This run uses the ASAP7 PDK with modified .lib files. The gates' delay, capacitance and power values were changed, so the results differ from those of the original ASAP7. The other PDK files (.lef, .gds, wire RC) are unchanged.

**src/rtl/md_pkg.sv**
```systemverilog
// Shared definitions for the multiply/divide engine and the ALU control.
//   - FSM state encodings for mult_div_unit
//   - StoreMD encodings: control uses these to pick which result to store
package md_pkg;

    localparam logic [1:0] ST_IDLE = 2'd0;
    localparam logic [1:0] ST_MUL  = 2'd1;
    localparam logic [1:0] ST_DIV  = 2'd2;
    localparam logic [1:0] ST_FIN  = 2'd3;

    localparam logic [1:0] MD_NONE = 2'b00;
    localparam logic [1:0] MD_DIV  = 2'b01;
    localparam logic [1:0] MD_MUL  = 2'b10;

endpackage

```
**src/rtl/mult_div_unit_if.sv**
```systemverilog
// Request/response bundle between the ALU control (master) and the
// multiply/divide engine (slave).
//   multOp/divOp  : one-cycle start pulses (master -> slave)
//   srcA/srcB     : signed operands, sampled on the start edge
//   busy/done     : engine status; done is a one-cycle pulse
//   hi/lo/divZero : results, held until the next done or reset
interface mult_div_unit_if #(
    parameter int WIDTH = 32
);
    logic             multOp;
    logic             divOp;
    logic [WIDTH-1:0] srcA;
    logic [WIDTH-1:0] srcB;
    logic             busy;
    logic             done;
    logic [WIDTH-1:0] hi;
    logic [WIDTH-1:0] lo;
    logic             divZero;

    modport master (
        output multOp, divOp, srcA, srcB,
        input  busy, done, hi, lo, divZero
    );

    modport slave (
        input  multOp, divOp, srcA, srcB,
        output busy, done, hi, lo, divZero
    );
endinterface

```
**src/rtl/mult_div_unit_div_step.sv**
```systemverilog
// One restoring-division iteration (combinational).
//   rem_i     : partial remainder (WIDTH+1 bits, always < divisor)
//   divisor_i : unsigned divisor magnitude
//   bit_i     : next dividend bit, MSB first
//   rem_o     : updated partial remainder
//   q_o       : quotient bit produced by this step
module div_step #(
    parameter int WIDTH = 32
) (
    input  logic [WIDTH:0]   rem_i,
    input  logic [WIDTH-1:0] divisor_i,
    input  logic             bit_i,
    output logic [WIDTH:0]   rem_o,
    output logic             q_o
);
    logic [WIDTH+1:0] shifted;
    logic [WIDTH+1:0] trial;

    always_comb begin
        shifted = {rem_i, bit_i};
        trial   = shifted - {2'b00, divisor_i};
        // Non-negative trial: the divisor fits, keep the difference.
        q_o     = ~trial[WIDTH+1];
        rem_o   = q_o ? trial[WIDTH:0] : shifted[WIDTH:0];
    end
endmodule

```
**src/rtl/mult_div_unit.sv**
```systemverilog
// Multi-cycle signed multiply/divide engine.
//   clk   : clock, all state on posedge
//   reset : synchronous, active-low
//   bus   : slave side of mult_div_unit_if (start pulses, operands, results)
// Operands are reduced to unsigned magnitudes on the start edge, iterated
// one bit per clock (shift-add multiply / restoring divide), and the signs
// are reapplied in the single FIN cycle that also pulses done.
module mult_div_unit
    import md_pkg::*;
#(
    parameter int WIDTH = 32,
    parameter int CNT_W = $clog2(WIDTH) + 1
) (
    input  logic          clk,
    input  logic          reset,
    mult_div_unit_if.slave bus
);
    logic [1:0]         state_q, state_d;
    logic [CNT_W-1:0]   cnt_q, cnt_d;
    logic [WIDTH-1:0]   op_q, op_d;       // mult: |A| multiplicand; div: |B| divisor
    logic [2*WIDTH-1:0] acc_q, acc_d;     // mult: {partial product, multiplier}; div: low half = dividend/quotient
    logic [WIDTH:0]     rem_q, rem_d;
    logic               neg_q, neg_d;     // product / quotient negate
    logic               rneg_q, rneg_d;   // remainder takes dividend sign
    logic               is_div_q, is_div_d;
    logic               dz_q, dz_d;
    logic               done_q, done_d;
    logic               divzero_q, divzero_d;
    logic [WIDTH-1:0]   hi_q, hi_d, lo_q, lo_d;

    logic [WIDTH-1:0]   abs_a, abs_b;
    logic [WIDTH:0]     mul_sum;
    logic [WIDTH:0]     step_rem;
    logic               step_q;
    logic [2*WIDTH-1:0] prod_signed;

    div_step #(.WIDTH(WIDTH)) u_div_step (
        .rem_i     (rem_q),
        .divisor_i (op_q),
        .bit_i     (acc_q[WIDTH-1]),
        .rem_o     (step_rem),
        .q_o       (step_q)
    );

    always_comb begin
        // -2^(W-1) negates to itself, which is the correct unsigned magnitude.
        abs_a       = bus.srcA[WIDTH-1] ? -bus.srcA : bus.srcA;
        abs_b       = bus.srcB[WIDTH-1] ? -bus.srcB : bus.srcB;
        mul_sum     = {1'b0, acc_q[2*WIDTH-1:WIDTH]} + (acc_q[0] ? {1'b0, op_q} : '0);
        prod_signed = neg_q ? -acc_q : acc_q;

        state_d   = state_q;
        cnt_d     = cnt_q;
        op_d      = op_q;
        acc_d     = acc_q;
        rem_d     = rem_q;
        neg_d     = neg_q;
        rneg_d    = rneg_q;
        is_div_d  = is_div_q;
        dz_d      = dz_q;
        done_d    = 1'b0;
        divzero_d = divzero_q;
        hi_d      = hi_q;
        lo_d      = lo_q;

        case (state_q)
            ST_IDLE: begin
                neg_d  = bus.srcA[WIDTH-1] ^ bus.srcB[WIDTH-1];
                rneg_d = bus.srcA[WIDTH-1];
                cnt_d  = '0;
                rem_d  = '0;
                if (bus.multOp) begin
                    state_d  = ST_MUL;
                    op_d     = abs_a;
                    acc_d    = {{WIDTH{1'b0}}, abs_b};
                    is_div_d = 1'b0;
                    dz_d     = 1'b0;
                end else if (bus.divOp) begin
                    dz_d     = (bus.srcB == '0);
                    state_d  = (bus.srcB == '0) ? ST_FIN : ST_DIV;
                    op_d     = abs_b;
                    acc_d    = {{WIDTH{1'b0}}, abs_a};
                    is_div_d = 1'b1;
                end
            end
            ST_MUL: begin
                // Add multiplicand into the upper half, then shift right;
                // the carry lands in bit 2W-1 after the shift.
                acc_d = {mul_sum, acc_q[WIDTH-1:1]};
                cnt_d = cnt_q + 1'b1;
                if (cnt_q == CNT_W'(WIDTH - 1)) state_d = ST_FIN;
            end
            ST_DIV: begin
                // Dividend bits leave the top, quotient bits enter the bottom.
                acc_d = {acc_q[2*WIDTH-1:WIDTH], acc_q[WIDTH-2:0], step_q};
                rem_d = step_rem;
                cnt_d = cnt_q + 1'b1;
                if (cnt_q == CNT_W'(WIDTH - 1)) state_d = ST_FIN;
            end
            default: begin  // ST_FIN
                done_d    = 1'b1;
                divzero_d = dz_q;
                state_d   = ST_IDLE;
                if (!is_div_q) begin
                    hi_d = prod_signed[2*WIDTH-1:WIDTH];
                    lo_d = prod_signed[WIDTH-1:0];
                end else if (!dz_q) begin
                    lo_d = neg_q  ? -acc_q[WIDTH-1:0] : acc_q[WIDTH-1:0];
                    hi_d = rneg_q ? -rem_q[WIDTH-1:0] : rem_q[WIDTH-1:0];
                end
            end
        endcase
    end

    always_ff @(posedge clk) begin
        if (!reset) begin
            state_q   <= ST_IDLE;
            cnt_q     <= '0;
            op_q      <= '0;
            acc_q     <= '0;
            rem_q     <= '0;
            neg_q     <= 1'b0;
            rneg_q    <= 1'b0;
            is_div_q  <= 1'b0;
            dz_q      <= 1'b0;
            done_q    <= 1'b0;
            divzero_q <= 1'b0;
            hi_q      <= '0;
            lo_q      <= '0;
        end else begin
            state_q   <= state_d;
            cnt_q     <= cnt_d;
            op_q      <= op_d;
            acc_q     <= acc_d;
            rem_q     <= rem_d;
            neg_q     <= neg_d;
            rneg_q    <= rneg_d;
            is_div_q  <= is_div_d;
            dz_q      <= dz_d;
            done_q    <= done_d;
            divzero_q <= divzero_d;
            hi_q      <= hi_d;
            lo_q      <= lo_d;
        end
    end

    assign bus.busy    = (state_q != ST_IDLE);
    assign bus.done    = done_q;
    assign bus.hi      = hi_q;
    assign bus.lo      = lo_q;
    assign bus.divZero = divzero_q;
endmodule
```
**src/flat_wrapper.sv**
```systemverilog
// flat-port wrapper written by rule: the top's interface ports become plain ports
module mult_div_unit_flat import md_pkg::*;
#(
    parameter int WIDTH = 32,
    parameter int CNT_W = $clog2(WIDTH) + 1
)
  (clk, reset, bus_multOp, bus_divOp, bus_srcA, bus_srcB, bus_busy, bus_done, bus_hi, bus_lo, bus_divZero);
  mult_div_unit_if #(.WIDTH(WIDTH)) bus_i ();
  input  logic clk;
  input  logic reset;
  input wire logic [$bits(bus_i.multOp)-1:0] bus_multOp;
  input wire logic [$bits(bus_i.divOp)-1:0] bus_divOp;
  input wire logic [$bits(bus_i.srcA)-1:0] bus_srcA;
  input wire logic [$bits(bus_i.srcB)-1:0] bus_srcB;
  output wire logic [$bits(bus_i.busy)-1:0] bus_busy;
  output wire logic [$bits(bus_i.done)-1:0] bus_done;
  output wire logic [$bits(bus_i.hi)-1:0] bus_hi;
  output wire logic [$bits(bus_i.lo)-1:0] bus_lo;
  output wire logic [$bits(bus_i.divZero)-1:0] bus_divZero;
  assign bus_i.multOp = bus_multOp;
  assign bus_i.divOp = bus_divOp;
  assign bus_i.srcA = bus_srcA;
  assign bus_i.srcB = bus_srcB;
  assign bus_busy = bus_i.busy;
  assign bus_done = bus_i.done;
  assign bus_hi = bus_i.hi;
  assign bus_lo = bus_i.lo;
  assign bus_divZero = bus_i.divZero;
  mult_div_unit #(.WIDTH(WIDTH), .CNT_W(CNT_W)) u_core (.clk(clk), .reset(reset), .bus(bus_i));
endmodule
```
**config.mk**
```make
export PLATFORM = asap7
export DESIGN_NAME = mult_div_unit_flat
export DESIGN_NICKNAME = d
export VERILOG_FILES = /design/src/rtl/md_pkg.sv /design/src/rtl/mult_div_unit_if.sv /design/src/rtl/mult_div_unit_div_step.sv /design/src/rtl/mult_div_unit.sv /design/src/flat_wrapper.sv
export SDC_FILE = /design/constraint.sdc
export NUM_CORES = 1
export LEC_CHECK = 0
export BUFFER_PORTS_ARGS = -buffer_cell BUFx2_ASAP7_75t_R
export CAP_MARGIN = 40
export CORE_MARGIN = 0.75
export CORE_UTILIZATION = 30
export CORNER = TC
export CTS_CLUSTER_DIAMETER = 30
export DETAILED_ROUTE_END_ITERATION = 7
export MAX_ROUTING_LAYER = M5
export PLACE_DENSITY = 0.48
export REMOVE_ABC_BUFFERS = 1
export SLEW_MARGIN = 20
export SYNTH_ARGS = -nofsm -noshare
export SYNTH_HDL_FRONTEND = slang
export SYNTH_SLANG_ARGS = --single-unit
export TC_NLDM_LIB_FILES = /design/modified/asap7sc7p5t_AO_RVT_TT_nldm_211120.lib /design/modified/asap7sc7p5t_INVBUF_RVT_TT_nldm_220122.lib /design/modified/asap7sc7p5t_OA_RVT_TT_nldm_211120.lib /design/modified/asap7sc7p5t_SIMPLE_RVT_TT_nldm_211120.lib /design/modified/asap7sc7p5t_SEQ_RVT_TT_nldm_220123.lib
```
**constraint.sdc**
```tcl
# times in ps, capacitances in fF
create_clock -name clk -period 1630 [get_ports clk]
set_input_delay 407.5 -clock clk [delete_from_list [all_inputs] [get_ports clk]]
set_output_delay 407.5 -clock clk [all_outputs]
set_load 2 [all_outputs]
```
**asap7_excerpts/config.mk**
```make
# Some lines of asap7/config.mk
# The design's config.mk overrides what is set with ?=.
export DONT_USE_CELLS          = *x1p*_ASAP7* *xp*_ASAP7*
export DONT_USE_CELLS          += SDF* ICG*
export MIN_ROUTING_LAYER       ?= M2
export MIN_CLK_ROUTING_LAYER   ?= M4
export MAX_ROUTING_LAYER       ?= M7
```
**asap7_excerpts/tech.lef**
```lef
# Some lines of asap7/lef/asap7_tech_1x_201209.lef
LAYER M1
  TYPE ROUTING ;
  DIRECTION VERTICAL ;
  PITCH 0.036 ;
  WIDTH 0.018 ;
END M1
LAYER M2
  TYPE ROUTING ;
  DIRECTION HORIZONTAL ;
  WIDTH 0.018 ;
  PITCH 0.045 0.036 ;
END M2
LAYER M3
  TYPE ROUTING ;
  DIRECTION VERTICAL ;
  PITCH 0.036 ;
  WIDTH 0.018 ;
END M3
LAYER M4
  TYPE ROUTING ;
  DIRECTION HORIZONTAL ;
  PITCH 0.048 ;
  WIDTH 0.024 ;
END M4
LAYER M5
  TYPE ROUTING ;
  DIRECTION VERTICAL ;
  PITCH 0.048 ;
  WIDTH 0.024 ;
END M5
LAYER M6
  TYPE ROUTING ;
  DIRECTION HORIZONTAL ;
  PITCH 0.064 ;
  WIDTH 0.032 ;
END M6
LAYER M7
  TYPE ROUTING ;
  DIRECTION VERTICAL ;
  PITCH 0.064 ;
  WIDTH 0.032 ;
  TYPE ROUTING ;
  DIRECTION VERTICAL ;
END M7
# Some lines of asap7/lef/asap7sc7p5t_28_R_1x_220121a.lef
SITE asap7sc7p5t
  CLASS CORE ;
  SIZE 0.054 BY 0.270 ;
END asap7sc7p5t
```
**asap7_excerpts/setRC.tcl**
```tcl
# Some lines of asap7/setRC.tcl
# kohm/um and fF/um, for estimates until the routed wires are extracted.
set_layer_rc -layer M2 -resistance 4.62311E-02 -capacitance 1.84542E-01
set_layer_rc -layer M3 -resistance 3.63251E-02 -capacitance 1.53955E-01
set_layer_rc -layer M4 -resistance 2.03083E-02 -capacitance 1.89434E-01
set_layer_rc -layer M5 -resistance 1.93005E-02 -capacitance 1.71593E-01
set_layer_rc -layer M6 -resistance 1.18619E-02 -capacitance 1.76146E-01
set_layer_rc -layer M7 -resistance 1.25311E-02 -capacitance 1.47030E-01
set_wire_rc -signal -resistance 3.23151E-02 -capacitance 1.73323E-01
set_wire_rc -clock -resistance 5.13971E-02 -capacitance 1.44549E-01
```
**asap7_excerpts/modified/cells.lib**
```liberty
/* modified .lib (not the original values) */
/* An excerpt, not the whole library; the values are the modified ones that the flow read. Cells:
   for some kinds of gate, the type with the most total area after synthesis (run 1). Some cells of
   the worst setup path after layout (run 1) are included. Delay tables are given for some arcs of
   that path, cut to the rows and columns near its slews and loads. Of an arc's conditions, only
   those that set its delay on the path are kept. Further tables are examples, with their first few
   index points only. All files have the units and conditions of the first. Other cells, attributes
   and tables are omitted. */
/* /design/modified/asap7sc7p5t_AO_RVT_TT_nldm_211120.lib (modified) */
library (asap7sc7p5t_AO_RVT_TT_nldm_211120) {
  delay_model : table_lookup;
  capacitive_load_unit (1,ff);
  leakage_power_unit : "1pW";
  time_unit : "1ps";
  voltage_unit : "1V";
  nom_voltage : 0.7;
  lu_table_template (delay_template_7x7_x1) {
    variable_1 : input_net_transition;
    variable_2 : total_output_net_capacitance;
  }
  power_lut_template (power_template_7x7_x1) {
    variable_1 : input_transition_time;
    variable_2 : total_output_net_capacitance;
  }
  cell (AO21x1_ASAP7_75t_R) {
    area : 0.08748;
    leakage_power () {
      value : 129.826;
    }
    pin (Y) {
      direction : output;
      function : "(A1 * A2) + (B)";
      internal_power () {
        related_pin : "B";
        when : "(!A1 * !A2)";
        rise_power (power_template_7x7_x1) {
          index_1 ("5, 10, 20");
          index_2 ("0.72, 1.44");
          values ( \
            "0.0919755, 0.0956647", \
            "0.0881899, 0.0916707", \
            "0.0844808, 0.0874143" \
          );
        }
      }
    }
    pin (A1) {
      direction : input;
      capacitance : 0.550465;
    }
    pin (A2) {
      direction : input;
      capacitance : 0.56432;
    }
    pin (B) {
      direction : input;
      capacitance : 0.56503;
    }
  }
  cell (AOI221x1_ASAP7_75t_R) {
    area : 0.20412;
    pin (Y) {
      direction : output;
      function : "(!A1 * !B1 * !C) + (!A1 * !B2 * !C) + (!A2 * !B1 * !C) + (!A2 * !B2 * !C)";
      timing () {
        related_pin : "B1";
        timing_sense : negative_unate;
        timing_type : combinational;
        when : "(A1 * !A2 * B2 * !C)";
        cell_fall (delay_template_7x7_x1) {
          index_1 ("80, 160");
          index_2 ("2.88, 5.76, 11.52");
          values ( \
            "51.214, 70.5045, 104.729", \
            "68.1151, 93.6803, 133.677" \
          );
        }
      }
    }
    pin (A1) {
      direction : input;
      capacitance : 0.873454;
    }
    pin (A2) {
      direction : input;
      capacitance : 0.827107;
    }
    pin (B1) {
      direction : input;
      capacitance : 0.87314;
    }
    pin (B2) {
      direction : input;
      capacitance : 0.832694;
    }
    pin (C) {
      direction : input;
      capacitance : 0.860561;
    }
  }
}
/* /design/modified/asap7sc7p5t_INVBUF_RVT_TT_nldm_220122.lib (modified) */
library (asap7sc7p5t_INVBUF_RVT_TT_nldm_211120) {
  lu_table_template (delay_template_7x7_x1) {
    variable_1 : input_net_transition;
    variable_2 : total_output_net_capacitance;
  }
  cell (BUFx2_ASAP7_75t_R) {
    area : 0.0729;
    leakage_power () {
      value : 246.931;
    }
    pin (Y) {
      direction : output;
      function : "A";
      timing () {
        related_pin : "A";
        timing_sense : positive_unate;
        timing_type : combinational;
        cell_rise (delay_template_7x7_x1) {
          index_1 ("5, 10, 20");
          index_2 ("1.44, 2.88, 5.76");
          values ( \
            "31.5359, 37.7102, 48.8364", \
            "34.8463, 40.8909, 52.2209", \
            "40.8622, 46.9476, 58.0246" \
          );
        }
      }
    }
    pin (A) {
      direction : input;
      capacitance : 0.475508;
    }
  }
  cell (INVx1_ASAP7_75t_R) {
    area : 0.04374;
    leakage_power () {
      value : 46.0429;
    }
    pin (Y) {
      direction : output;
      function : "!A";
      timing () {
        related_pin : "A";
        timing_sense : negative_unate;
        timing_type : combinational;
        cell_rise (delay_template_7x7_x1) {
          index_1 ("40, 80, 160");
          index_2 ("11.52, 23.04");
          values ( \
            "69.3894, 119.656", \
            "86.5281, 136.563", \
            "117.771, 170.948" \
          );
        }
      }
    }
    pin (A) {
      direction : input;
      capacitance : 0.663323;
    }
  }
}
/* /design/modified/asap7sc7p5t_OA_RVT_TT_nldm_211120.lib (modified) */
library (asap7sc7p5t_OA_RVT_TT_nldm_211120) {
  lu_table_template (delay_template_7x7_x1) {
    variable_1 : input_net_transition;
    variable_2 : total_output_net_capacitance;
  }
  cell (OA211x2_ASAP7_75t_R) {
    area : 0.11664;
    leakage_power () {
      value : 161.615;
    }
    pin (Y) {
      direction : output;
      function : "(A1 * B * C) + (A2 * B * C)";
    }
    pin (A1) {
      direction : input;
      capacitance : 0.580829;
    }
    pin (A2) {
      direction : input;
      capacitance : 0.615121;
    }
    pin (B) {
      direction : input;
      capacitance : 0.468636;
    }
    pin (C) {
      direction : input;
      capacitance : 0.4813;
    }
  }
  cell (OA21x2_ASAP7_75t_R) {
    area : 0.10206;
    pin (Y) {
      direction : output;
      function : "(A1 * B) + (A2 * B)";
      timing () {
        related_pin : "A2";
        timing_sense : positive_unate;
        timing_type : combinational;
        cell_fall (delay_template_7x7_x1) {
          index_1 ("20, 40, 80, 160, 320");
          index_2 ("1.44, 2.88");
          values ( \
            "56.2442, 63.1359", \
            "68.2212, 75.1527", \
            "85.4289, 92.7871", \
            "109.528, 117.434", \
            "142.244, 151.151" \
          );
        }
      }
    }
    pin (A1) {
      direction : input;
      capacitance : 0.660074;
    }
    pin (A2) {
      direction : input;
      capacitance : 0.69602;
    }
    pin (B) {
      direction : input;
      capacitance : 0.681458;
    }
  }
}
/* /design/modified/asap7sc7p5t_SIMPLE_RVT_TT_nldm_211120.lib (modified) */
library (asap7sc7p5t_SIMPLE_RVT_TT_nldm_211120) {
  lu_table_template (delay_template_7x7_x1) {
    variable_1 : input_net_transition;
    variable_2 : total_output_net_capacitance;
  }
  power_lut_template (power_template_7x7_x1) {
    variable_1 : input_transition_time;
    variable_2 : total_output_net_capacitance;
  }
  cell (AND2x2_ASAP7_75t_R) {
    area : 0.08748;
    leakage_power () {
      value : 163.267;
    }
    pin (Y) {
      direction : output;
      function : "(A * B)";
    }
    pin (A) {
      direction : input;
      capacitance : 0.372161;
    }
    pin (B) {
      direction : input;
      capacitance : 0.405268;
    }
  }
  cell (AND3x1_ASAP7_75t_R) {
    area : 0.08748;
    pin (Y) {
      direction : output;
      function : "(A * B * C)";
      timing () {
        related_pin : "B";
        timing_sense : positive_unate;
        timing_type : combinational;
        cell_rise (delay_template_7x7_x1) {
          index_1 ("160, 320");
          index_2 ("0.72, 1.44, 2.88");
          values ( \
            "59.499, 65.0024, 74.1466", \
            "74.5378, 80.6266, 90.1962" \
          );
        }
      }
    }
    pin (A) {
      direction : input;
      capacitance : 0.454111;
    }
    pin (B) {
      direction : input;
      capacitance : 0.425822;
    }
    pin (C) {
      direction : input;
      capacitance : 0.425263;
    }
  }
  cell (FAx1_ASAP7_75t_R) {
    area : 0.20412;
    pin (CON) {
      direction : output;
      function : "(!A * !B) + (!A * !CI) + (!B * !CI)";
      timing () {
        related_pin : "B";
        timing_sense : negative_unate;
        timing_type : combinational;
        when : "(A * !CI)";
        cell_fall (delay_template_7x7_x1) {
          index_1 ("20, 40, 80, 160");
          index_2 ("2.88, 5.76");
          values ( \
            "50.7923, 76.0812", \
            "60.6374, 86.1462", \
            "79.1024, 106.987", \
            "103.996, 140.366" \
          );
        }
      }
    }
    pin (SN) {
      direction : output;
      function : "(A * B * !CI) + (A * !B * CI) + (!A * B * CI) + (!A * !B * !CI)";
    }
    pin (A) {
      direction : input;
      capacitance : 1.57119;
    }
    pin (B) {
      direction : input;
      capacitance : 1.71717;
    }
    pin (CI) {
      direction : input;
      capacitance : 1.28524;
    }
  }
  cell (MAJx2_ASAP7_75t_R) {
    area : 0.13122;
    leakage_power () {
      value : 218.272;
    }
    pin (Y) {
      direction : output;
      function : "(A * B) + (A * C) + (B * C)";
    }
    pin (A) {
      direction : input;
      capacitance : 0.513951;
    }
    pin (B) {
      direction : input;
      capacitance : 0.969831;
    }
    pin (C) {
      direction : input;
      capacitance : 0.824749;
    }
  }
  cell (NAND2x1_ASAP7_75t_R) {
    area : 0.08748;
    leakage_power () {
      value : 104.921;
    }
    pin (Y) {
      direction : output;
      function : "(!A) + (!B)";
      timing () {
        related_pin : "A";
        timing_sense : negative_unate;
        timing_type : combinational;
        cell_rise (delay_template_7x7_x1) {
          index_1 ("5, 10");
          index_2 ("0.72, 1.44");
          values ( \
            "16.7071, 21.4795", \
            "19.4689, 24.3979" \
          );
        }
      }
    }
    pin (A) {
      direction : input;
      capacitance : 1.17832;
    }
    pin (B) {
      direction : input;
      capacitance : 1.17849;
    }
  }
  cell (NOR2x1_ASAP7_75t_R) {
    area : 0.08748;
    leakage_power () {
      value : 71.3946;
    }
    pin (Y) {
      direction : output;
      function : "(!A * !B)";
      timing () {
        related_pin : "A";
        timing_sense : negative_unate;
        timing_type : combinational;
        cell_rise (delay_template_7x7_x1) {
          index_1 ("5, 10, 20");
          index_2 ("0.72, 1.44, 2.88");
          values ( \
            "10.6356, 13.8507, 20.1845", \
            "12.3586, 15.5991, 21.9659", \
            "15.0944, 18.7002, 25.1011" \
          );
        }
      }
    }
    pin (A) {
      direction : input;
      capacitance : 1.12152;
    }
    pin (B) {
      direction : input;
      capacitance : 1.13924;
    }
  }
  cell (OR3x1_ASAP7_75t_R) {
    area : 0.08748;
    leakage_power () {
      value : 168.925;
    }
    pin (Y) {
      direction : output;
      function : "(A) + (B) + (C)";
      timing () {
        related_pin : "A";
        timing_sense : positive_unate;
        timing_type : combinational;
        cell_rise (delay_template_7x7_x1) {
          index_1 ("5, 10");
          index_2 ("0.72, 1.44");
          values ( \
            "22.2188, 27.3295", \
            "25.0173, 30.1183" \
          );
        }
      }
    }
    pin (A) {
      direction : input;
      capacitance : 0.461377;
    }
    pin (B) {
      direction : input;
      capacitance : 0.431388;
    }
    pin (C) {
      direction : input;
      capacitance : 0.431611;
    }
  }
  cell (XNOR2x2_ASAP7_75t_R) {
    area : 0.16038;
    leakage_power () {
      value : 227.076;
    }
    pin (Y) {
      direction : output;
      function : "(A * B) + (!A * !B)";
      timing () {
        related_pin : "B";
        timing_sense : negative_unate;
        timing_type : combinational;
        when : "!A";
        cell_fall (delay_template_7x7_x1) {
          index_1 ("10, 20");
          index_2 ("1.44, 2.88");
          values ( \
            "38.106, 41.98", \
            "40.9149, 44.8148" \
          );
        }
      }
      internal_power () {
        related_pin : "B";
        when : "!A";
        rise_power (power_template_7x7_x1) {
          index_1 ("5, 10");
          index_2 ("1.44, 2.88, 5.76");
          values ( \
            "0.72964, 0.741318, 0.752794", \
            "0.723741, 0.734935, 0.745991" \
          );
        }
      }
    }
    pin (A) {
      direction : input;
      capacitance : 1.13801;
    }
    pin (B) {
      direction : input;
      capacitance : 1.10021;
    }
  }
}
/* /design/modified/asap7sc7p5t_SEQ_RVT_TT_nldm_220123.lib (modified) */
library (asap7sc7p5t_SEQ_RVT_TT_nldm_220123) {
  lu_table_template (delay_template_7x7) {
    variable_1 : input_net_transition;
    variable_2 : total_output_net_capacitance;
  }
  power_lut_template (passive_power_template_7x1) {
    variable_1 : input_transition_time;
  }
  cell (DFFHQNx1_ASAP7_75t_R) {
    area : 0.2916;
    leakage_power () {
      value : 238.926;
    }
    pin (QN) {
      direction : output;
      function : "IQN";
    }
    pin (CLK) {
      direction : input;
      capacitance : 0.460494;
      internal_power () {
        when : "(!D * !QN)";
        fall_power (passive_power_template_7x1) {
          index_1 ("5, 10");
          values ( \
            "0.585314, 0.581813" \
          );
        }
      }
    }
    pin (D) {
      direction : input;
      capacitance : 0.542057;
    }
    ff (IQN,IQNN) {
      clocked_on : "CLK";
      next_state : "!D";
    }
  }
  cell (DFFHQNx3_ASAP7_75t_R) {
    area : 0.32076;
    pin (QN) {
      direction : output;
      function : "IQN";
      timing () {
        related_pin : "CLK";
        timing_sense : non_unate;
        timing_type : rising_edge;
        cell_fall (delay_template_7x7) {
          index_1 ("10, 20, 40");
          index_2 ("11.52, 23.04");
          values ( \
            "142.732, 170.033", \
            "147.891, 175.187", \
            "156.703, 184.007" \
          );
        }
      }
    }
    pin (CLK) {
      direction : input;
      capacitance : 0.461004;
    }
    pin (D) {
      direction : input;
      capacitance : 0.54192;
    }
    ff (IQN,IQNN) {
      clocked_on : "CLK";
      next_state : "!D";
    }
  }
}
```
The following results are with the modified .lib, not the original.
# Cells and area after synthesis (run 1), for the excerpt's cell types
# synth_cells_by_type
cell	count	total_area_um2
DFFHQNx1	207	60.361
XNOR2x2	225	36.086
AO21x1	210	18.371
OA211x2	147	17.146
BUFx2	198	14.434
AND2x2	164	14.347
NAND2x1	110	9.623
OA21x2	90	9.185
INVx1	192	8.398
OR3x1	95	8.311
AND3x1	91	7.961
NOR2x1	73	6.386
MAJx2	38	4.986
AOI221x1	5	1.021
FAx1	2	0.408
other types (24)	498	63.496
total	2345	280.519

# Slew, load and delay along the final worst setup path (run 1)
# Loads are pin plus wire capacitance. Wire resistance can move a delay away from a plain table lookup.
# layout_launch
path_kind	register to register
launch_clock_arrival_ps	167.6
# layout_path_arcs
cell	pins	edge_in_out	wire_delay_in_ps	in_slew_ps	load_fF	arc_delay_ps	t_out_ps
DFFHQNx3	CLK to QN	rise to fall	0.0	27.3	17.31	163.4	331.0
INVx1	A to Y	fall to rise	1.8	108.2	18.49	126.2	459.0
AND3x1	B to Y	rise to rise	3.6	204.0	2.51	76.1	538.7
FAx1	B to CON	rise to fall	0.2	42.0	3.05	63.0	601.9
OA21x2	A2 to Y	fall to fall	0.1	86.2	0.88	84.4	686.5
OA21x2	A2 to Y	fall to fall	0.1	24.3	1.25	57.9	744.4
OAI21x1	A2 to Y	fall to rise	0.1	23.5	3.15	49.2	793.7
AOI221x1	B1 to Y	rise to fall	0.3	134.0	3.07	64.1	858.1
OA222x2	C1 to Y	fall to fall	0.3	75.8	3.21	115.3	973.7
OA22x2	B2 to Y	fall to fall	0.5	48.0	4.40	91.2	1065.5
OAI21x1	A1 to Y	fall to rise	0.8	49.2	3.78	72.0	1138.2
AO21x1	A2 to Y	rise to rise	0.8	93.9	1.14	35.7	1174.8
XNOR2x2	B to Y	rise to fall	0.1	17.0	1.45	40.0	1214.9
OAI22x1	B1 to Y	fall to rise	0.2	12.8	0.69	28.0	1243.1
# layout_capture
arrival_ps	1243.1
t_required_ps	1759.3
slack_ps	516.2

The following results are with the modified .lib, not the original.
==> metrics.log, run 1 <==
INFO  metric status = complete, no violations
INFO  metric insertion_delay = 170 ps
INFO  metric worstHoldEndpoint = u_core.bus.hi[15]
INFO  metric detail_route.vias_per_cell = 8.49
INFO  metric yosysTopAreaCellShare = 21.5%
INFO  metric yosys.area.top_type = DFFHQNx1_ASAP7_75t_R
INFO  metric gp_congestion = 0.655
INFO  metric first_global_vias = 19,700
INFO  metric mean_syn_cell_area = 0.120 um2
INFO  metric path_class = reg2reg
INFO  metric timing.max_cap.violations = 0
INFO  metric cts_tree = built
INFO  metric worst_ir_drop_vdd = 0.000780 V
INFO  metric synth_cell_types = 39
INFO  metric worstMarginPinSlew = 223 ps
INFO  metric initialDrtViolationCount = 522
INFO  metric detailedRoute.firstPassIterationCount = 4
INFO  metric synth_top_cells_by_count = XNOR2x2_ASAP7_75t_R, AO21x1_ASAP7_75t_R, DFFHQNx1_ASAP7_75t_R
INFO  metric ys.warnings.count = 1
INFO  metric h_tree_levels = 1
INFO  metric power.density = 2100 nW/um2
INFO  metric timing.critical_path.fanout_max = 17
INFO  metric die_width = 32.1 um
INFO  metric seqPwrFrac = 31.4%
INFO  metric synth_sequential_area_ratio = 21.5%
INFO  metric maxClockFrequency = 898 MHz
INFO  metric unrepaired_setup_endpoints_after_global_routing = no
INFO  metric overflow_left_after_global_routing = 0
INFO  metric layout-drive-gt1-share = 44.3%
INFO  metric min-delay-start = u_core.bus.hi[15]
INFO  metric p_leak = 0.334 uW
INFO  metric postRouteAntennaNets = 0
INFO  metric layout_worst_path_cycle_share = 68.3%
INFO  metric post-cts-setup-buffer-count = 0
INFO  metric r2r_cells = 13
INFO  metric finalWorstPathRequiredPeriod = 1114 ps
INFO  metric final_hold_viol_count = 0
INFO  metric internal-power = 415 uW
INFO  metric power_share_of_the_combinational_group = 44.4%
INFO  metric final_max_slew_viols = 0
INFO  metric finalWirelength = 8510 um
INFO  metric cts-root-to-sink-buffers = 3
INFO  metric detail_route.drc_violations = 0
INFO  metric root_buffer = BUFx8_ASAP7_75t_R
INFO  metric core_area = 933 um2
INFO  metric cts_made_buffers = 16
INFO  metric antennaDiodeCount = 0
INFO  metric ios = 135
INFO  metric power.share.clock = 24.2%
INFO  metric hp-class = reg2reg
INFO  metric synthToLayoutAreaGrowth = 4.72%
INFO  metric whs_path_depth = 1
INFO  metric timing.clock.skew = 13.7 ps
INFO  metric synthesized_cell_area = 281 um2
INFO  metric hpwl = 6600 um
INFO  metric clk_transition_reported_paths = 27 ps
INFO  metric cts-hold-fix-buffers = 0
INFO  metric ys_ff_latch = 207
INFO  metric nFillCells = 4,456
INFO  metric instances_no_fill = 2,627
INFO  metric global_route_wire_length_before_repair = 12,200 um
INFO  metric worst_slew_margin_rel = 30.2%
INFO  metric maximum_number_of_pins_on_one_net_before_global_route_repair = 70
INFO  metric die_height = 32.1 um
INFO  metric cp_data_required_time = 1759 ps
INFO  metric setup_tns = 0 ps
INFO  metric switchingPower = 201 uW
INFO  metric floorplan.die_area = 1030 um2
INFO  metric cp_data_arrival_time = 1243 ps
INFO  metric p_sw_share = 32.7%
INFO  metric wl_per_cell = 3.24 um
INFO  metric place_inst = 2,593
INFO  metric overall_fraction_of_global_route_tracks_in_use = 12.4%
INFO  metric nets = 2,404
INFO  metric most_frequently_used_flop_master_after_synthesis = DFFHQNx1_ASAP7_75t_R
INFO  metric crit_path_end_kind = register
INFO  metric regToRegEndpoint = u_core.acc_q[57]
INFO  metric startpoint_type = register
INFO  metric count_leader_synth = XNOR2x2_ASAP7_75t_R
INFO  metric start_util = 30.1%
INFO  metric io_buffers = 134
INFO  metric report.final.setup_viol = 0
INFO  metric synth-async-reset-ratio = 0%
INFO  metric yosys-top-cells-area = DFFHQNx1_ASAP7_75t_R, XNOR2x2_ASAP7_75t_R, AO21x1_ASAP7_75t_R
INFO  metric finalCoreUtilization = 31.5%
INFO  metric vias = 22,300
INFO  metric syn-instance-count = 2,345
INFO  metric fp_rows = 113
INFO  metric cts.repair.resized = 0
INFO  metric tritoncts_num_sinks = 207
INFO  metric regToRegStartpoint = u_core.acc_q[0]
INFO  metric internal_reg_to_reg_setup_slack = 516 ps
INFO  metric power = 617 uW
## per-layer routing
metal	part of all wire (%)	track usage, %	routed length [um]
M4	9.0	2.45	766
M7	0	-	0
M3	47	18.8	3990
M5	1.7	1.15	146
M2	42	23.8	3610
M6	0	-	0
## layout make-up
class / count / area [um2] / share of cell area (%)
clock buffers: 21 / 5.39 / 1.84
clock inverters: 7 / 0.481 / 0.164
inverters: 192 / 8.41 / 2.86
multi-input cells: 1735 / 196 / 66.8
flip-flops and latches: 207 / 60.4 / 20.6
well taps: 283 / 8.25 / 2.81
repair buffers: 182 / 14.6 / 4.98
## flip-flops by register name (all words and copies together), names as in the netlist
register	cells
u_core.bus.divZero	1
u_core.cnt_q	6
u_core.neg_q	1
u_core.rneg_q	1
u_core.op_q	32
u_core.bus.lo	32
u_core.state_q	2
u_core.bus.hi	32
u_core.acc_q	64
u_core.is_div_q	1
u_core.dz_q	1
u_core.bus.done	1
u_core.rem_q	33
## how the worst max path moves through the flow
stage                               start               end  slack [ps]  cells after the start
after floorplan           u_core.acc_q[0]  u_core.acc_q[57]          84                     13
after global placement        bus_srcA[0]  u_core.acc_q[27]         431                     11
after detailed placement      bus_srcA[0]  u_core.acc_q[27]         426                     11
after CTS                 u_core.acc_q[0]  u_core.acc_q[57]         531                     13
after global routing      u_core.acc_q[0]  u_core.acc_q[57]         482                     13
final                     u_core.acc_q[0]  u_core.acc_q[57]         516                     13
## placed cells by master, fill, tap and decap left out, types with 62 or more instances in the layout
master and n:
AND2x2_ASAP7_75t_R 164, AND3x1_ASAP7_75t_R 91, AO21x1_ASAP7_75t_R 210, BUFx2_ASAP7_75t_R 134, DFFHQNx1_ASAP7_75t_R 203, INVx1_ASAP7_75t_R 191, NAND2x1_ASAP7_75t_R 110, NOR2x1_ASAP7_75t_R 73
OA211x2_ASAP7_75t_R 147, OA21x2_ASAP7_75t_R 90, OR2x2_ASAP7_75t_R 62, OR3x1_ASAP7_75t_R 95, XNOR2x2_ASAP7_75t_R 225
## per-stage QoR
stage	hold WS [ps]	setup WS, ps	cell area, um2
floorplan	82.6	84.1	265
detailed placement	85.3	426	287
CTS	86.2	531	293
global route	88.0	482	294
global placement	86.3	431	287
finish	85.0	516	294
## critical path, stage by stage, from the launching register on
cell,delay [ps]
DFFHQNx3_ASAP7_75t_R,163
INVx1_ASAP7_75t_R,126
AND3x1_ASAP7_75t_R,76
FAx1_ASAP7_75t_R,63
OA21x2_ASAP7_75t_R,84
OA21x2_ASAP7_75t_R,58
OAI21x1_ASAP7_75t_R,49
AOI221x1_ASAP7_75t_R,64
OA222x2_ASAP7_75t_R,115
OA22x2_ASAP7_75t_R,91
OAI21x1_ASAP7_75t_R,72
AO21x1_ASAP7_75t_R,36
XNOR2x2_ASAP7_75t_R,40
OAI22x1_ASAP7_75t_R,28
## cell families (layout without fill, tap and decap cells)
logic type               count (synthesis)  after routing  synth area share (%)
AO/OA/AOI/OAI                          715            715                  29.3
AND/OR/NAND/NOR                        697            697                  22.5
buffers and inverters                  403            402                  8.57
XOR/XNOR                               283            283                  16.2
flip-flops                             207            207                  21.5
adder cells (fa/ha/maj)                 40             40                  1.92
## power by group through the flow
| stage | registers [uW] | logic, uW | clock network [uW] |
|---|---|---|---|
| 4_1_cts | 194 | 271 | 151 |
| 6_report | 194 | 274 | 149 |
| 3_5_place_dp | 200 | 270 | 0 |
| 3_3_place_gp | 200 | 270 | 0 |
| 5_1_grt | 195 | 284 | 156 |
| 2_1_floorplan | 204 | 218 | 0 |
Power figures use the tool's default switching activity.
==> inputs of run 2 (changes only) <==
--- a/config.mk
+++ b/config.mk
@@ -13,7 +13,7 @@
 export CTS_CLUSTER_DIAMETER = 30
 export DETAILED_ROUTE_END_ITERATION = 7
 export MAX_ROUTING_LAYER = M5
-export PLACE_DENSITY = 0.48
+export PLACE_DENSITY = 0.5
 export REMOVE_ABC_BUFFERS = 1
 export SLEW_MARGIN = 20
 export SYNTH_ARGS = -nofsm -noshare
==> constraint.sdc (replaced) <==
# times in ps, capacitances in fF
create_clock -name clk -period 900 [get_ports clk]
set_input_delay 225 -clock clk [delete_from_list [all_inputs] [get_ports clk]]
set_output_delay 225 -clock clk [all_outputs]
set_load 2 [all_outputs]
The following results are with the modified .lib, not the original.
==> metrics.log, run 2 (synthesis gave the netlist of run 1 again) <==
INFO  metric nets = 2,462 (+2.4%)
INFO  metric hp-class = reg2reg
INFO  metric internal_reg_to_reg_setup_slack = 25 ps (-491 ps)
INFO  metric finalWirelength = 8640 um (+1.5%)
INFO  metric cp_data_arrival_time = 1005 ps (-238 ps)
INFO  metric start_util = 30.1% (unchanged)
INFO  metric power_share_of_the_combinational_group = 44.3% (about the same)
INFO  metric global_route_wire_length_before_repair = 12,400 um (+1.7%)
INFO  metric synthToLayoutAreaGrowth = 6.77%
INFO  metric timing.critical_path.fanout_max = 3 (-14)
INFO  metric crit_family = compound AO/OA/AOI/OAI gates
INFO  metric critPathCapture = u_core.acc_q[57]
INFO  metric critical_path.slowest_cell = DFFHQNx3_ASAP7_75t_R
INFO  metric regToRegEndpoint = u_core.acc_q[57]
INFO  metric critPathLaunch = u_core.acc_q[0]
INFO  metric finalWorstPathRequiredPeriod = 875 ps (-239 ps)
INFO  metric worstMarginPinSlew = 238 ps (+14.1 ps)
INFO  metric report.final.setup_viol = 0 (unchanged)
INFO  metric maximum_number_of_pins_on_one_net_before_global_route_repair = 54 (-23%)
INFO  metric layout_worst_path_cycle_share = 97.2% (+29 points)
INFO  metric seqPwrFrac = 31.0% (-0.4 points)
INFO  metric first_global_vias = 20,200 (+2.3%)
INFO  metric clk_transition_reported_paths = 28 ps (about the same)
INFO  metric critical_path.cell_chain = INVx1, AND3x1, FAx1, BUFx3, AO221x1, OA21x2, OAI21x1, AOI221x1, OA222x2, OA22x2, OAI21x1, AO21x1, XNOR2x2, OAI22x1
INFO  metric die_width = 32.1 um (unchanged)
INFO  metric wl_per_cell = 3.22 um (-0.69%)
INFO  metric postRouteAntennaNets = 0 (unchanged)
INFO  metric cts_made_buffers = 17 (+1)
INFO  metric ios = 135 (unchanged)
INFO  metric gp_congestion = 0.673 (+2.8%)
INFO  metric hpwl = 6710 um (+1.8%)
INFO  metric worst_slew_margin_rel = 25.7% (-4.4 points)
INFO  metric initialDrtViolationCount = 464 (-11%)
INFO  metric path_depth = 14 (+1)
INFO  metric path_class = reg2reg
INFO  metric layout-drive-gt1-share = 45.7% (+1.4 points)
INFO  metric overflow_left_after_global_routing = 0 (unchanged)
INFO  metric io_buffers = 134 (unchanged)
INFO  metric detail_route.vias_per_cell = 8.48 (-0.18%)
INFO  metric cts-root-to-sink-buffers = 3 (unchanged)
INFO  metric tritoncts_num_sinks = 207 (unchanged)
INFO  metric cp_data_required_time = 1030 ps (-729 ps)
INFO  metric detailedRoute.firstPassIterationCount = 8 (+4)
INFO  metric critPathMostFrequentCell = OAI21x1_ASAP7_75t_R
INFO  metric critPathMaxStageDelay = 121 ps (-42 ps)
INFO  metric die_height = 32.1 um (unchanged)
INFO  metric cts_tree = built
INFO  metric vias = 22,800 (+2.1%)
INFO  metric power = 1140 uW (+84%)
INFO  metric final_hold_viol_count = 0 (unchanged)
INFO  metric switchingPower = 370 uW (+84%)
INFO  metric place_inst = 2,654 (+2.4%)
INFO  metric whs_path_depth = 1 (unchanged)
INFO  metric cp.buffers_inverters = 2 (+1)
INFO  metric post-cts-setup-buffer-count = 0 (unchanged)
INFO  metric timing.clock.skew = 18.9 ps (+5.17 ps)
INFO  metric instances_no_fill = 2,686 (+2.2%)
INFO  metric biggestRegsByFlops = u_core.acc_q (64), u_core.rem_q (33)
INFO  metric max_flop_register = u_core.acc_q
INFO  metric worst_ir_drop_vdd = 0.00147 V (+88%)
INFO  metric core_area = 933 um2 (unchanged)
INFO  metric status = complete, no violations
INFO  metric layout.cells.most_common = XNOR2x2_ASAP7_75t_R
INFO  metric insertion_delay = 178 ps (+8 ps)
INFO  metric unrepaired_setup_endpoints_after_global_routing = no
INFO  metric final_max_slew_viols = 0 (unchanged)
INFO  metric most_frequent_cells_in_the_layout = XNOR2x2_ASAP7_75t_R, AO21x1_ASAP7_75t_R, DFFHQNx1_ASAP7_75t_R
INFO  metric timing.max_cap.violations = 0 (unchanged)
INFO  metric internal-power = 766 uW (+85%)
INFO  metric root_buffer = BUFx8_ASAP7_75t_R
INFO  metric antennaDiodeCount = 0 (unchanged)
INFO  metric fp_rows = 113 (unchanged)
INFO  metric h_tree_levels = 1 (unchanged)
INFO  metric floorplan.die_area = 1030 um2 (unchanged)
INFO  metric placed_inst_area = 293 um2 (+2.1%)
INFO  metric power.density = 3800 nW/um2 (+81%)
INFO  metric largest_register_ffs = 64 (unchanged)
INFO  metric regToRegStartpoint = u_core.acc_q[0]
INFO  metric r2r_cells = 14 (+1)
INFO  metric p_sw_share = 32.6% (-0.080 points)
INFO  metric startpoint_type = register
INFO  metric final_instance_area = 300 um2 (+2.0%)
INFO  metric crit_path_end_kind = register
INFO  metric overall_fraction_of_global_route_tracks_in_use = 12.6% (+0.20 points)
INFO  metric detail_route.drc_violations = 0 (unchanged)
INFO  metric power.share.clock = 24.8% (+0.6 points)
INFO  metric maxClockFrequency = 1140 MHz (+27%)
INFO  metric finalCoreUtilization = 32.1% (+0.62 points)
INFO  metric p_leak = 0.351 uW (+5.3%)
INFO  metric setup_tns = 0 ps (unchanged)
-- run 2: worst min-delay path by stage --
stage	from	to	slack [ps]
6_report	u_core.bus.hi[26]	u_core.bus.hi[26]	87
5_1_grt	u_core.bus.hi[17]	u_core.bus.hi[17]	89
4_1_cts	u_core.bus.hi[26]	u_core.bus.hi[26]	87
3_5_place_dp	u_core.bus.hi[26]	u_core.bus.hi[26]	86
3_3_place_gp	u_core.bus.hi[13]	u_core.bus.hi[13]	87
2_1_floorplan	u_core.bus.hi[12]	u_core.bus.hi[12]	83
-- run 2: worst reg2reg max path, stage by stage, from the launching register on --
cell and delay (ps):
DFFHQNx3_ASAP7_75t_R 121, INVx1_ASAP7_75t_R 22, AND3x1_ASAP7_75t_R 49, FAx1_ASAP7_75t_R 48, BUFx3_ASAP7_75t_R 61, AO221x1_ASAP7_75t_R 33
OA21x2_ASAP7_75t_R 40, OAI21x1_ASAP7_75t_R 39, AOI221x1_ASAP7_75t_R 44, OA222x2_ASAP7_75t_R 102, OA22x2_ASAP7_75t_R 93, OAI21x1_ASAP7_75t_R 69
AO21x1_ASAP7_75t_R 39, XNOR2x2_ASAP7_75t_R 41, OAI22x1_ASAP7_75t_R 27
-- run 2: per-stage QoR --
step	hold WS, ps	worst slack [ps]
after floorplan	82.6	-646
after CTS	86.9	18.9
after detailed placement	85.7	-60.8
final	86.7	25.4
after global placement	86.6	-58.8
after global routing	88.8	3.49
-- run 2: per-layer routing --
| layer | GRT usage, % | wire length, um | vias up |
|---|---|---|---|
| M6 | - | 0 | 0 |
| M7 | - | 0 | - |
| M4 | 2.71 | 775 | 148 |
| M3 | 19.0 | 4020 | 1308 |
| M5 | 1.47 | 189 | 0 |
| M2 | 23.8 | 3650 | 13000 |
| M1 | - | - | 8353 |
-- run 2: area by class of cell --
class	instances	area [um2]
sequential	207	60.4
fill	4519	633
clock buffer	25	5.77
multi-input combinational	1735	196
clock inverter	5	0.656
tap	283	8.25
timing repair buffer	239	19.8
inverter	192	8.41
-- run 2: power by group through the flow --
stage,Clock (uW),Combinational [uW],Sequential [uW]
floorplan,0,395,369
CTS,284,500,352
finish,282,503,352
global placement,0,498,364
detailed placement,0,499,364
global route,293,521,354
-- run 2: what timing repair did --
action,4_1_cts,5_1_grt
hold buffers,0,0
setup endpoints to repair,0,5
gates resized for setup,0,4
==> inputs of run 3 (changes only) <==
--- a/config.mk
+++ b/config.mk
@@ -8,12 +8,13 @@
 export BUFFER_PORTS_ARGS = -buffer_cell BUFx2_ASAP7_75t_R
 export CAP_MARGIN = 40
 export CORE_MARGIN = 0.75
-export CORE_UTILIZATION = 30
+export CORE_UTILIZATION = 50
 export CORNER = TC
 export CTS_CLUSTER_DIAMETER = 30
 export DETAILED_ROUTE_END_ITERATION = 7
+export GPL_ROUTABILITY_DRIVEN = 0
 export MAX_ROUTING_LAYER = M5
-export PLACE_DENSITY = 0.5
+export PLACE_DENSITY = 0.73
 export REMOVE_ABC_BUFFERS = 1
 export SLEW_MARGIN = 20
 export SYNTH_ARGS = -nofsm -noshare
The following results are with the modified .lib, not the original.
==> metrics.log, run 3 (synthesis gave the netlist of run 1 again) <==
INFO  metric cts-hold-fix-buffers = 0 (unchanged)
INFO  metric place_inst = 2,531 (-4.6%)
INFO  metric finalWorstPathRequiredPeriod = 886 ps (+11.7 ps)
INFO  metric h_tree_levels = 1 (unchanged)
INFO  metric path_class = reg2reg
INFO  metric overflow_left_after_global_routing = 0 (unchanged)
INFO  metric root_buffer = BUFx8_ASAP7_75t_R
INFO  metric whs_path_depth = 1 (unchanged)
INFO  metric setup_tns = 0 ps (unchanged)
INFO  metric cts_made_buffers = 15 (-2)
INFO  metric critical_path.slowest_cell = DFFHQNx3_ASAP7_75t_R
INFO  metric layout_worst_path_cycle_share = 98.5% (+1.3 points)
INFO  metric crit_family = compound AO/OA/AOI/OAI gates
INFO  metric nets = 2,451 (-0.45%)
INFO  metric initialDrtViolationCount = 637 (+37%)
INFO  metric overall_fraction_of_global_route_tracks_in_use = 17.4% (+4.8 points)
INFO  metric floorplan.die_area = 634 um2 (-38%)
INFO  metric p_leak = 0.346 uW (-1.7%)
INFO  metric global_route_wire_length_before_repair = 10,900 um (-12%)
INFO  metric maxClockFrequency = 1130 MHz (-1.3%)
INFO  metric largest_register_ffs = 64 (unchanged)
INFO  metric biggestRegsByFlops = u_core.acc_q (64), u_core.rem_q (33)
INFO  metric io_buffers = 134 (unchanged)
INFO  metric clk_transition_reported_paths = 29 ps (about the same)
INFO  metric synthToLayoutAreaGrowth = 4.95%
INFO  metric critPathMaxStageDelay = 125 ps (+4 ps)
INFO  metric report.final.setup_viol = 0 (unchanged)
INFO  metric fp_rows = 87 (-23%)
INFO  metric cp.buffers_inverters = 1 (-1)
INFO  metric multi_input_comb_area = 196 um2 (about the same)
INFO  metric status = complete, no violations
INFO  metric min-delay-start = u_core.bus.hi[12]
INFO  metric first_global_vias = 19,900 (-1.4%)
INFO  metric die_width = 25.2 um (-21%)
INFO  metric worstMarginPinSlew = 233 ps (-4.72 ps)
INFO  metric timing.max_cap.violations = 0 (unchanged)
INFO  metric postRouteAntennaNets = 0 (unchanged)
INFO  metric core_area = 556 um2 (-40%)
INFO  metric tritoncts_num_sinks = 207 (unchanged)
INFO  metric final_max_slew_viols = 0 (unchanged)
INFO  metric max_flop_register = u_core.acc_q
INFO  metric instances_no_fill = 2,563 (-4.6%)
INFO  metric cts-root-to-sink-buffers = 3 (unchanged)
INFO  metric regToRegEndpoint = u_core.acc_q[63]
INFO  metric detail_route.vias_per_cell = 8.78 (+3.6%)
INFO  metric layout-drive-gt1-share = 45.4% (-0.32 points)
INFO  metric internal_reg_to_reg_setup_slack = 14 ps (-12 ps)
INFO  metric crit_path_end_kind = register
INFO  metric finalWirelength = 7330 um (-15%)
INFO  metric critPathMostFrequentCell = OA211x2_ASAP7_75t_R
INFO  metric vias = 22,500 (-1.2%)
INFO  metric final_hold_viol_count = 0 (unchanged)
INFO  metric cp_data_arrival_time = 1025 ps (+20 ps)
INFO  metric hpwl = 5630 um (-16%)
INFO  metric ios = 135 (unchanged)
INFO  metric hp-class = reg2reg
INFO  metric worst_ir_drop_vdd = 0.00163 V (+11%)
INFO  metric startpoint_type = register
INFO  metric maximum_number_of_pins_on_one_net_before_global_route_repair = 82 (+52%)
INFO  metric detailedRoute.firstPassIterationCount = 5 (-3)
INFO  metric detail_route.drc_violations = 0 (unchanged)
INFO  metric regArea = 60.4 um2 (unchanged)
INFO  metric start_util = 50.5% (+20 points)
INFO  metric r2r_cells = 11 (-3)
INFO  metric die_height = 25.2 um (-21%)
INFO  metric insertion_delay = 170 ps (-8 ps)
INFO  metric timing.clock.skew = 15.3 ps (-3.52 ps)
INFO  metric layout.cells.most_common = XNOR2x2_ASAP7_75t_R
INFO  metric cts_tree = built
INFO  metric cp_data_required_time = 1039 ps (+9 ps)
INFO  metric wl_per_cell = 2.86 um (-11%)
INFO  metric regToRegStartpoint = u_core.acc_q[0]
INFO  metric most_frequent_cells_in_the_layout = XNOR2x2_ASAP7_75t_R, AO21x1_ASAP7_75t_R, DFFHQNx1_ASAP7_75t_R
INFO  metric critical_path.cell_chain = BUFx6f, NOR2x1, AND2x2, OAI21x1, OR4x1, OA211x2, OA222x2, OA21x2, NAND2x1, AND4x1, OA211x2
INFO  metric power.density = 3700 nW/um2 (-2.6%)
INFO  metric antennaDiodeCount = 0 (unchanged)
INFO  metric timing.critical_path.fanout_max = 64 (+61)
INFO  metric worst_slew_margin_rel = 27.2% (+1.5 points)
INFO  metric nFillCells = 2,883 (-36%)
INFO  metric worstHoldEndpoint = u_core.bus.hi[12]
-- run 3: cell count changes in the layout (fill, tap and decap cells not counted), sizes merged --
cell  previous run  this run
INV            196       200
BUF            264       246
-- run 3: worst max path at each step --
stage	to	start	cells past startpoint	slack [ps]
floorplan	u_core.acc_q[57]	u_core.acc_q[0]	13	-646
global placement	u_core.acc_q[23]	bus_srcB[3]	11	-48
detailed placement	u_core.acc_q[23]	bus_srcB[3]	11	-56
CTS	u_core.acc_q[57]	u_core.acc_q[0]	14	7
global route	u_core.acc_q[61]	u_core.acc_q[0]	14	-2
finish	u_core.acc_q[63]	u_core.acc_q[0]	11	14
-- run 3: routing by layer --
layer / vias to the layer above / wire (um) / GRT usage, %
M1: 8326 / - / -
M2: 12400 / 2690 / 31.5
M3: 1638 / 3580 / 27.5
M4: 178 / 876 / 3.24
M5: 0 / 187 / 2.32
M6: 0 / 0 / -
M7: - / 0 / -
-- run 3: final cells by class --
class / count / area share (%)
clock buffer: 16 / 1.51
tap: 174 / 1.72
multi-input combinational: 1735 / 66.6
sequential: 207 / 20.5
timing repair buffer: 230 / 6.44
inverter: 192 / 2.85
clock inverter: 9 / 0.307
-- run 3: where the power goes --
group / switching (uW) / internal, uW
sequential: 37.1 / 313
combinational: 214 / 281
clock: 106 / 138
-- run 3: what timing repair did --
item,CTS,global route
setup buffers,0,5
pin swaps,2,4
setup endpoints to repair,2,5
resized for setup,0,3
hold endpoints to repair,0,0
-- run 3: per-stage QoR --
| step | cell area, um2 | hold WS (ps) | power [uW] | setup WS [ps] | utilization [%] |
|---|---|---|---|---|---|
| after global placement | 288 | 85.7 | 846 | -48.1 | 51.8 |
| after global routing | 294 | 88.6 | 1110 | -2.46 | 53.0 |
| after CTS | 294 | 86.0 | 1080 | 7.19 | 52.8 |
| final | 294 | 84.4 | 1090 | 13.6 | 53.0 |
| after detailed placement | 288 | 85.2 | 850 | -56.3 | 51.9 |
| after floorplan | 265 | 82.6 | 764 | -646 | - |
